==> src/rtl/alu_exec_ctrl_pkg.sv <==
// rtl/alu_exec_ctrl_pkg.sv - shared opcodes, flag indices, FSM states and instruction record for alu_exec_ctrl
package alu_exec_ctrl_pkg;

  localparam int PKG_DATA_W = 16;
  localparam int PKG_ADDR_W = 3;
  localparam int FLG_W      = 5;

  localparam logic [2:0] OP_ADD  = 3'b000;
  localparam logic [2:0] OP_SUB  = 3'b001;
  localparam logic [2:0] OP_AND  = 3'b010;
  localparam logic [2:0] OP_OR   = 3'b011;
  localparam logic [2:0] OP_XOR  = 3'b100;
  localparam logic [2:0] OP_NOT  = 3'b101;
  localparam logic [2:0] OP_MOV0 = 3'b110;
  localparam logic [2:0] OP_MOV1 = 3'b111;

  localparam int FLG_Z  = 4;
  localparam int FLG_CY = 3;
  localparam int FLG_S  = 2;
  localparam int FLG_P  = 1;
  localparam int FLG_OV = 0;

  typedef enum logic [1:0] {
    ST_IDLE = 2'd0,
    ST_EXEC = 2'd1,
    ST_WB   = 2'd2
  } state_t;

  typedef struct packed {
    logic [2:0]            op;
    logic [PKG_ADDR_W-1:0] rd;
    logic [PKG_ADDR_W-1:0] rs1;
    logic [PKG_ADDR_W-1:0] rs2;
    logic                  use_imm;
    logic [PKG_DATA_W-1:0] imm;
    logic                  hold_flags;
    logic                  wb_en;
  } instr_t;

  // The ALU leaves CY/OV undefined for both MOV encodings.
  function automatic logic is_mov(input logic [2:0] op);
    return op[2:1] == 2'b11;
  endfunction

endpackage

==> src/rtl/alu_regfile.sv <==
// rtl/alu_regfile.sv - general register file with two read ports, a debug port and one write port
module alu_regfile #(
  parameter int DATA_W  = 16,
  parameter int REG_CNT = 8,
  parameter int ADDR_W  = 3
) (
  input  logic              clk,
  input  logic              rst_n,
  input  logic              we,
  input  logic [ADDR_W-1:0] waddr,
  input  logic [DATA_W-1:0] wdata,
  input  logic [ADDR_W-1:0] raddr1,
  output logic [DATA_W-1:0] rdata1,
  input  logic [ADDR_W-1:0] raddr2,
  output logic [DATA_W-1:0] rdata2,
  input  logic [ADDR_W-1:0] dbg_addr,
  output logic [DATA_W-1:0] dbg_data
);

  logic [DATA_W-1:0] mem [REG_CNT];

  always_ff @(posedge clk or negedge rst_n) begin
    if (!rst_n) begin
      for (int i = 0; i < REG_CNT; i++) begin
        mem[i] <= '0;
      end
    end else if (we) begin
      mem[waddr] <= wdata;
    end
  end

  assign rdata1   = mem[raddr1];
  assign rdata2   = mem[raddr2];
  assign dbg_data = mem[dbg_addr];

endmodule

==> src/rtl/alu_exec_ctrl.sv <==
// rtl/alu_exec_ctrl.sv - execute-stage controller: latch instruction, feed external ALU, capture, write back
module alu_exec_ctrl
  import alu_exec_ctrl_pkg::*;
#(
  parameter int DATA_W  = 16,
  parameter int REG_CNT = 8,
  parameter int ADDR_W  = 3
) (
  input  logic              clk,
  input  logic              rst_n,
  input  logic              instr_valid,
  output logic              instr_ready,
  input  logic [2:0]        instr_op,
  input  logic [ADDR_W-1:0] instr_rd,
  input  logic [ADDR_W-1:0] instr_rs1,
  input  logic [ADDR_W-1:0] instr_rs2,
  input  logic              instr_use_imm,
  input  logic [DATA_W-1:0] instr_imm,
  input  logic              instr_hold_flags,
  input  logic              instr_wb_en,
  output logic [2:0]        alu_opcode,
  output logic [DATA_W-1:0] alu_arg1,
  output logic [DATA_W-1:0] alu_arg2,
  output logic [4:0]        alu_in_flg,
  output logic              alu_block_cy_ov,
  input  logic [DATA_W-1:0] alu_res,
  input  logic [4:0]        alu_out_flg,
  output logic [4:0]        flags,
  output logic              busy,
  output logic              done,
  input  logic [ADDR_W-1:0] dbg_addr,
  output logic [DATA_W-1:0] dbg_data
);

  state_t            state;
  instr_t            ir;
  logic [DATA_W-1:0] res_q;
  logic [4:0]        flg_q;
  logic [4:0]        next_flags;
  logic [DATA_W-1:0] rs1_data;
  logic [DATA_W-1:0] rs2_data;
  logic              rf_we;

  assign rf_we = (state == ST_WB) && ir.wb_en;

  alu_regfile #(
    .DATA_W (DATA_W),
    .REG_CNT(REG_CNT),
    .ADDR_W (ADDR_W)
  ) u_regfile (
    .clk     (clk),
    .rst_n   (rst_n),
    .we      (rf_we),
    .waddr   (ir.rd),
    .wdata   (res_q),
    .raddr1  (ir.rs1),
    .rdata1  (rs1_data),
    .raddr2  (ir.rs2),
    .rdata2  (rs2_data),
    .dbg_addr(dbg_addr),
    .dbg_data(dbg_data)
  );

  // ALU drive comes only from registered state, so it is stable and X-free in every state.
  assign alu_opcode      = ir.op;
  assign alu_block_cy_ov = ir.hold_flags;
  assign alu_arg1        = rs1_data;
  assign alu_arg2        = ir.use_imm ? ir.imm : rs2_data;
  assign alu_in_flg      = flags;

  always_comb begin
    next_flags = flg_q;
    if (is_mov(ir.op)) begin
      next_flags[FLG_CY] = flags[FLG_CY];
      next_flags[FLG_OV] = flags[FLG_OV];
    end
  end

  always_ff @(posedge clk or negedge rst_n) begin
    if (!rst_n) begin
      state       <= ST_IDLE;
      ir          <= '0;
      res_q       <= '0;
      flg_q       <= '0;
      flags       <= '0;
      instr_ready <= 1'b1;
      busy        <= 1'b0;
      done        <= 1'b0;
    end else begin
      case (state)
        ST_IDLE: begin
          if (instr_valid) begin
            ir.op         <= instr_op;
            ir.rd         <= instr_rd;
            ir.rs1        <= instr_rs1;
            ir.rs2        <= instr_rs2;
            ir.use_imm    <= instr_use_imm;
            ir.imm        <= instr_imm;
            ir.hold_flags <= instr_hold_flags;
            ir.wb_en      <= instr_wb_en;
            state         <= ST_EXEC;
            instr_ready   <= 1'b0;
            busy          <= 1'b1;
          end
        end
        ST_EXEC: begin
          res_q <= alu_res;
          flg_q <= alu_out_flg;
          state <= ST_WB;
          done  <= 1'b1;
        end
        ST_WB: begin
          flags       <= next_flags;
          state       <= ST_IDLE;
          done        <= 1'b0;
          instr_ready <= 1'b1;
          busy        <= 1'b0;
        end
        default: begin
          state       <= ST_IDLE;
          done        <= 1'b0;
          instr_ready <= 1'b1;
          busy        <= 1'b0;
        end
      endcase
    end
  end

endmodule
==> config.mk <==
export PLATFORM = asap7
export DESIGN_NAME = alu_exec_ctrl
export DESIGN_NICKNAME = d
export VERILOG_FILES = /design/src/rtl/alu_exec_ctrl_pkg.sv /design/src/rtl/alu_regfile.sv /design/src/rtl/alu_exec_ctrl.sv
export SDC_FILE = /design/constraint.sdc
export NUM_CORES = 1
export LEC_CHECK = 0
export ABC_AREA = 0
export BUFFER_PORTS_ARGS = -buffer_cell BUFx3_ASAP7_75t_R
export CAP_MARGIN = 20
export CORE_MARGIN = 1
export CORE_UTILIZATION = 60
export CORNER = WC
export CTS_BUF_LIST = BUFx16f_ASAP7_75t_R
export DETAILED_ROUTE_END_ITERATION = 6
export PLACE_DENSITY = 0.9
export SETUP_SLACK_MARGIN = 50.0
export SYNTH_ARGS = -nofsm -noshare
export SYNTH_HDL_FRONTEND = slang
export SYNTH_HIERARCHICAL = 1
export SYNTH_MINIMUM_KEEP_SIZE = 0
export SYNTH_SLANG_ARGS = --single-unit
==> constraint.sdc <==
# times in ps, capacitances in fF
create_clock -name clk -period 1180 [get_ports clk]
set_input_delay 177 -clock clk [delete_from_list [all_inputs] [get_ports clk]]
set_output_delay 177 -clock clk [all_outputs]
set_load 2 [all_outputs]
==> results of run 1 <==
how the worst min path moves through the flow:
stage                             from                 endpoint
2_1_floorplan  instr_ready$_DFFE_PN1P_  instr_ready$_DFFE_PN1P_
3_3_place_gp   instr_ready$_DFFE_PN1P_  instr_ready$_DFFE_PN1P_
3_5_place_dp   instr_ready$_DFFE_PN1P_  instr_ready$_DFFE_PN1P_
4_1_cts        instr_ready$_DFFE_PN1P_  instr_ready$_DFFE_PN1P_
5_1_grt        instr_ready$_DFFE_PN1P_  instr_ready$_DFFE_PN1P_
6_report       instr_ready$_DFFE_PN1P_  instr_ready$_DFFE_PN1P_
critical path: stages, from the launching register on:
cell	delay [ps]
DFFASRHQNx1	114
INVx4	110
BUFx5	134
NAND2x1	25
OA211x2	63
OR4x1	75
AO21x1	39
BUFx3	31
sequential cells by signal (all words and copies together), names as in the netlist:
| register | count |
|---|---|
| alu_block_cy_ov | 1 |
| alu_opcode | 3 |
| busy | 1 |
| done | 1 |
| ir | 27 |
| res_q | 16 |
| u_regfile/mem | 128 |
| alu_in_flg | 5 |
| instr_ready | 1 |
| state | 2 |
| flg_q | 5 |
layout make-up:
type	count	area share, %
clock buffer	17	2.79
tap	124	1.85
tie	190	4.26
timing repair buffer	136	6.18
sequential	190	36.9
multi-input combinational	865	42.8
inverter	148	3.40
clock inverter	15	1.80
power groups by stage:
stage          Combinational [W]  Clock [W]  Sequential, W
6_report                0.000314   0.000155       0.000255
3_3_place_gp            0.000303          0       0.000255
4_1_cts                 0.000311   0.000155       0.000254
2_1_floorplan           0.000255          0       0.000246
3_5_place_dp            0.000308          0       0.000256
5_1_grt                 0.000326   0.000160       0.000258
cells in the final DEF, fill, tap and decap left out, drive strengths merged:
master / netlist / layout
NAND2: 242 / 242
OA211: 193 / 193
DFFASRHQN: 190 / 190
TIEHI: 2 / 190
INV: 148 / 154
BUF: 104 / 153
AO21: 151 / 151
NOR2: 136 / 136
OA21: 55 / 55
OR4: 53 / 53
AND3: 24 / 24
CKINVDC: 0 / 9
AND2: 7 / 7
AND4: 3 / 3
OAI21: 1 / 1
metal layers:
metal	wire, um	track usage, %	vias to the layer above
M6	3	0	0
M2	1250	30.8	7206
M5	114	2.97	2
M4	636	4.36	116
M1	-	-	4701
M3	2160	28.8	1310
M7	0	0	-
cell families after synthesis:
family	Yosys count	synth area share, %
compound gates	400	23.8
buf+inv	252	10.9
other cells	2	0.0501
flops	190	41.2
simple gates	465	24.1
stage by stage:
step	util, %	instance area (um^2)	power (W)
floorplan	-	183	0.000501
global placement	65.4	186	0.000558
detailed placement	65.4	186	0.000563
CTS	68.5	195	0.000720
global route	68.5	195	0.000744
finish	68.5	195	0.000725
==> metrics, run 1 <==
status finished with violations; failing checks slew limit; CP endpoint alu_arg2[10]; CTS sink cnt 190; I/O Buffers 122; TNS Setup 0 ps; Crit Path Max Fanout 70; sw frac 39.1%; P per Cell Area 3710 mW/mm^2; top cell type's share of synthesized area 41.2%; synth warn 33; DRT iter0 DRCs 533; part of the Yosys area used for sequential elements between 40% and 50%; largest cells by area after synthesis DFFASRHQNx1 (41%), OA211x2 (13%), NAND2x1 (12%); Crit path arrival time 722 ps; r2r worst-path depth 8; vias in the first global route 11,722; DR WL/cell 2.48 um; leading area contributor after synthesis DFFASRHQNx1; switching power 0.000283 W; Period minus WS final 899 ps; Hold Fails Final Rpt 0; Top-Level Pins between 100 and 150; total gr overflow 0; Root Driver BUFx16f; WS Path Type flop to output pin; largest net degree at the start of global routing 124; Die W between 15 and 20 um; CP endpoint kind output pin; Leak Pwr 1980 nW; hold path depth 1; Post-Syn Area roughly 170 um^2; Critical Path Source ir[20]$_DFFE_PN0P_; row count 62; DP Cell Count 1,653; die area between 300 and 400 um^2; final WL 4170 um; # fillers 1,406; HP Class flop to flop; Synth async-reset ratio 100%; vias per cell around 8; cells after synthesis 1,309; Synth cell types 23; part of the power in registers 35.2%; max cap viols 0; max frequency 1.11 GHz; Inserted Clock Buffers 17; Max Root-Sink Buffers 2; setup bufs post-CTS 0; Ant. Diodes 0; Routed Antenna Nets 0; 1st-pass router iterations 4; area grow syn2layout 11.7%; DP Worst Slack approximately 400 ps; relative slew slack -1.55%; final std cells w/o fill roughly 1,700; worst-skew pair later-pin latency ~87 ps; Hold WS slightly above 80 ps; VDD IR max 1720 uV; Initial Util 61.4%; fin worst setup slack 281 ps; DRC errors left 0; nets 1,606; htree depth 4; CTS hold repair buffers 0; setup violators final 0; Sequential cell area 72.0 um^2; PostCTS Resize Cnt 0; RSZ-0062 raised after global routing false; DR vias ~13,000; GPL Wtd Cong between 0.5 and 0.6; area taken by multi-input logic gates 83.6 um^2; syn avg cell area 0.133 um^2; Setup crit start kind flop; slew at the pin closest to its max-slew limit approximately 320 ps; Comb pwr share 43.4%; Cell Int Power 0.000439 W; count leader, synth NAND2x1; Clock Power Share 21.4%; Final period util 76.2%; Core Area 285 um^2; die height 19.1 um; Worst-path clk slew between 20 and 25 ps; Critical Path RT between 1000 and 1500 ps; worst r2r src state[1]$_DFFE_PN0P_; global-route usage over all layers 13.7%; #FFs+latches synth 190; Max Slew Vio Count 21; prevailing post-synth register cell DFFASRHQNx1; Post-synth top cells NAND2x1 (242), OA211x2 (193), DFFASRHQNx1 (190), AO21x1 (146), INVx1 (143); CTS tree done; setup slack, reg-to-reg between 400 and 500 ps; share of cells above drive strength 1 28.4%; DP Wirelength 2750 um; Final Skew 10.1 ps; first-pass GRT wire length 6320 um; worst reg2reg path endpoint u_regfile/mem[26]$_DFFE_PN0P_
(Power assumes the default switching activity.)
==> inputs of run 2 (changes only) <==
- clock period: 1180 -> 920 ps (I/O delays scaled with it)
==> metrics, run 2 (synthesis gave the netlist of run 1 again) <==
setup bufs post-CTS 0 (unchanged); Period minus WS final 773 ps; first-pass GRT wire length 6300 um (was 6320 um); status finished, final reports clean (was finished with violations); Setup crit start kind flop (unchanged); most used cell, CP BUFx3; Die W 19.1 um (unchanged); CTS sink cnt 190 (unchanged); worst-skew pair later-pin latency 86 ps (was 87 ps); Critical Path RT 782 ps (was 1003 ps); die height 19.1 um (unchanged); DR WL/cell 2.44 um (was 2.48 um); VDD IR max 2630 uV (was 1720 uV); CP max stage delay 112 ps (was 134 ps); relative slew slack 15.6% (was -1.55%); DRT iter0 DRCs 424 (was 533); Max Slew Vio Count 0 (was 21); CP endpoint kind output pin (unchanged); Final period util about 84%; HP Class input pin to async pin (was flop to flop); CTS hold repair buffers 0 (unchanged); Worst-path clk slew 20 ps (was 23 ps); Final Cell Area 194 um^2 (was 195 um^2); Max Root-Sink Buffers 2 (unchanged); I/O Buffers 122 (unchanged); largest net degree at the start of global routing 87 (was 124); Leak Pwr 1980 nW (about the same); max frequency 1.29 GHz; CP cell instances INVx4 > BUFx3 > NAND2x1 > OA211x2 > OR4x1 > AO21x1 > BUFx3 (was INVx4 > BUFx5 > NAND2x1 > OA211x2 > OR4x1 > AO21x1 > BUFx3); GPL Wtd Cong 0.620 (was 0.581); commonest non-fill, non-tap cells in the layout NAND2x1 (242), OA211x2 (193), DFFASRHQNx1 (190), TIEHIx1 (190), AO21x1 (146) (unchanged); slew at the pin closest to its max-slew limit 270 ps (was 325 ps); Core Area 285 um^2 (unchanged); TNS Setup 0 ps (unchanged); DR vias 13,340 (was 13,335); Inserted Clock Buffers 17 (unchanged); Final Skew 9.78 ps (was 10.1 ps); most common cell after layout, fill and taps aside NAND2x1 (unchanged); CTS tree done (unchanged); total gr overflow 0 (unchanged); Root Driver BUFx16f (unchanged); DP Wirelength 2790 um (was 2750 um); vias per cell 7.89 (was 7.91); PostCTS Resize Cnt 0 (unchanged); P per Cell Area 4750 mW/mm^2 (was 3710 mW/mm^2); Largest register FFs 128 (unchanged); Crit Path Max Fanout 58 (was 70); Ant. Diodes 0 (unchanged); Initial Util 61.4% (unchanged); Hold Fails Final Rpt 0 (unchanged); critical path's slowest cell DFFASRHQNx1 (was BUFx5); 1st-pass router iterations 4 (unchanged); WS Path Type flop to output pin (unchanged); Biggest register u_regfile/mem (unchanged); number of buffers and inverters on the critical path 3 (unchanged); final std cells w/o fill 1,691 (was 1,685); critical path's top delay family buffers and inverters (unchanged); row count 62 (unchanged); DP Cell Count 1,660 (was 1,653); setup violators final 0 (unchanged); share of cells above drive strength 1 28.7% (was 28.4%); global-route usage over all layers 13.7% (about the same); Top-Level Pins 123 (unchanged); max cap viols 0 (unchanged); RSZ-0062 raised after global routing false (unchanged); registers with the most flip-flops u_regfile/mem (128), ir (27), res_q (16) (unchanged); area grow syn2layout 11.2% (was 11.7%); Routed Antenna Nets 0 (unchanged); die area 363 um^2 (unchanged); Crit path arrival time 635 ps (was 722 ps); final WL 4130 um (was 4170 um); nets 1,613 (was 1,606); DRC errors left 0 (unchanged); placed cell area 187 um^2 (was 186 um^2); htree depth 4 (unchanged); vias in the first global route 11,731 (was 11,722)
run 2: cell types whose count changed in the layout (fill, tap and decap cells not counted), sizes merged:
cell,delta
BUF,+7
INV,+5
CKINVDC,-6
run 2: worst paths after layout:
kind	to	depth (start not counted)	slack [ps]	from
max reg2reg	u_regfile/mem[24]$_DFFE_PN0P_	8	308	state[1]$_DFFE_PN0P_
min in group clk	alu_opcode[0]$_DFFE_PN0P_	2	79	instr_op[0]
min reg2reg	instr_ready$_DFFE_PN1P_	1	82	instr_ready$_DFFE_PN1P_
min	u_regfile/mem[40]$_DFFE_PN0P_	1	79	rst_n
max	alu_arg2[11]	7	147	ir[20]$_DFFE_PN0P_
max in group asynchronous	u_regfile/mem[109]$_DFFE_PN0P_	2	596	rst_n
run 2: area by class of cell:
class	count	area, um^2
Tie cell	190	8.31
Sequential cell	190	72.0
Timing Repair Buffer	143	12.6
Fill cell	1389	90.4
Clock inverter	14	2.17
Tap cell	124	3.62
Clock buffer	17	5.45
Multi-Input combinational cell	865	83.6
Inverter	148	6.63
run 2: per-stage QoR:
stage | total power (W) | hold slack [ps] | utilization (%) | setup WS (ps)
finish | 0.000923 | 78.5 | 68.3 | 147
global route | 0.000948 | 76.8 | 68.3 | 128
CTS | 0.000917 | 75.1 | 68.3 | 148
detailed placement | 0.000722 | 83.6 | 65.6 | 247
global placement | 0.000715 | 83.9 | 65.6 | 256
floorplan | 0.000643 | 79.8 | - | 406
run 2: power by group:
group / total [W] / switching (W) / internal, W
combinational: 0.000402 / 0.000201 / 0.000201
clock: 0.000194 / 0.0000868 / 0.000107
sequential: 0.000326 / 0.0000717 / 0.000254
total: 0.000923 / 0.000359 / 0.000562
run 2: routing by layer:
layer  wire length (um)  up-vias  track usage, %  part of all wire (%)
M7                    0        -               0                     0
M6                    0        0               0                     0
M5                  104        0            2.55                   2.5
M4                  620      107            4.23                    15
M3                 2120     1231            29.1                    51
M2                 1280     7288            30.8                    31
M1                    -     4714               -                     -
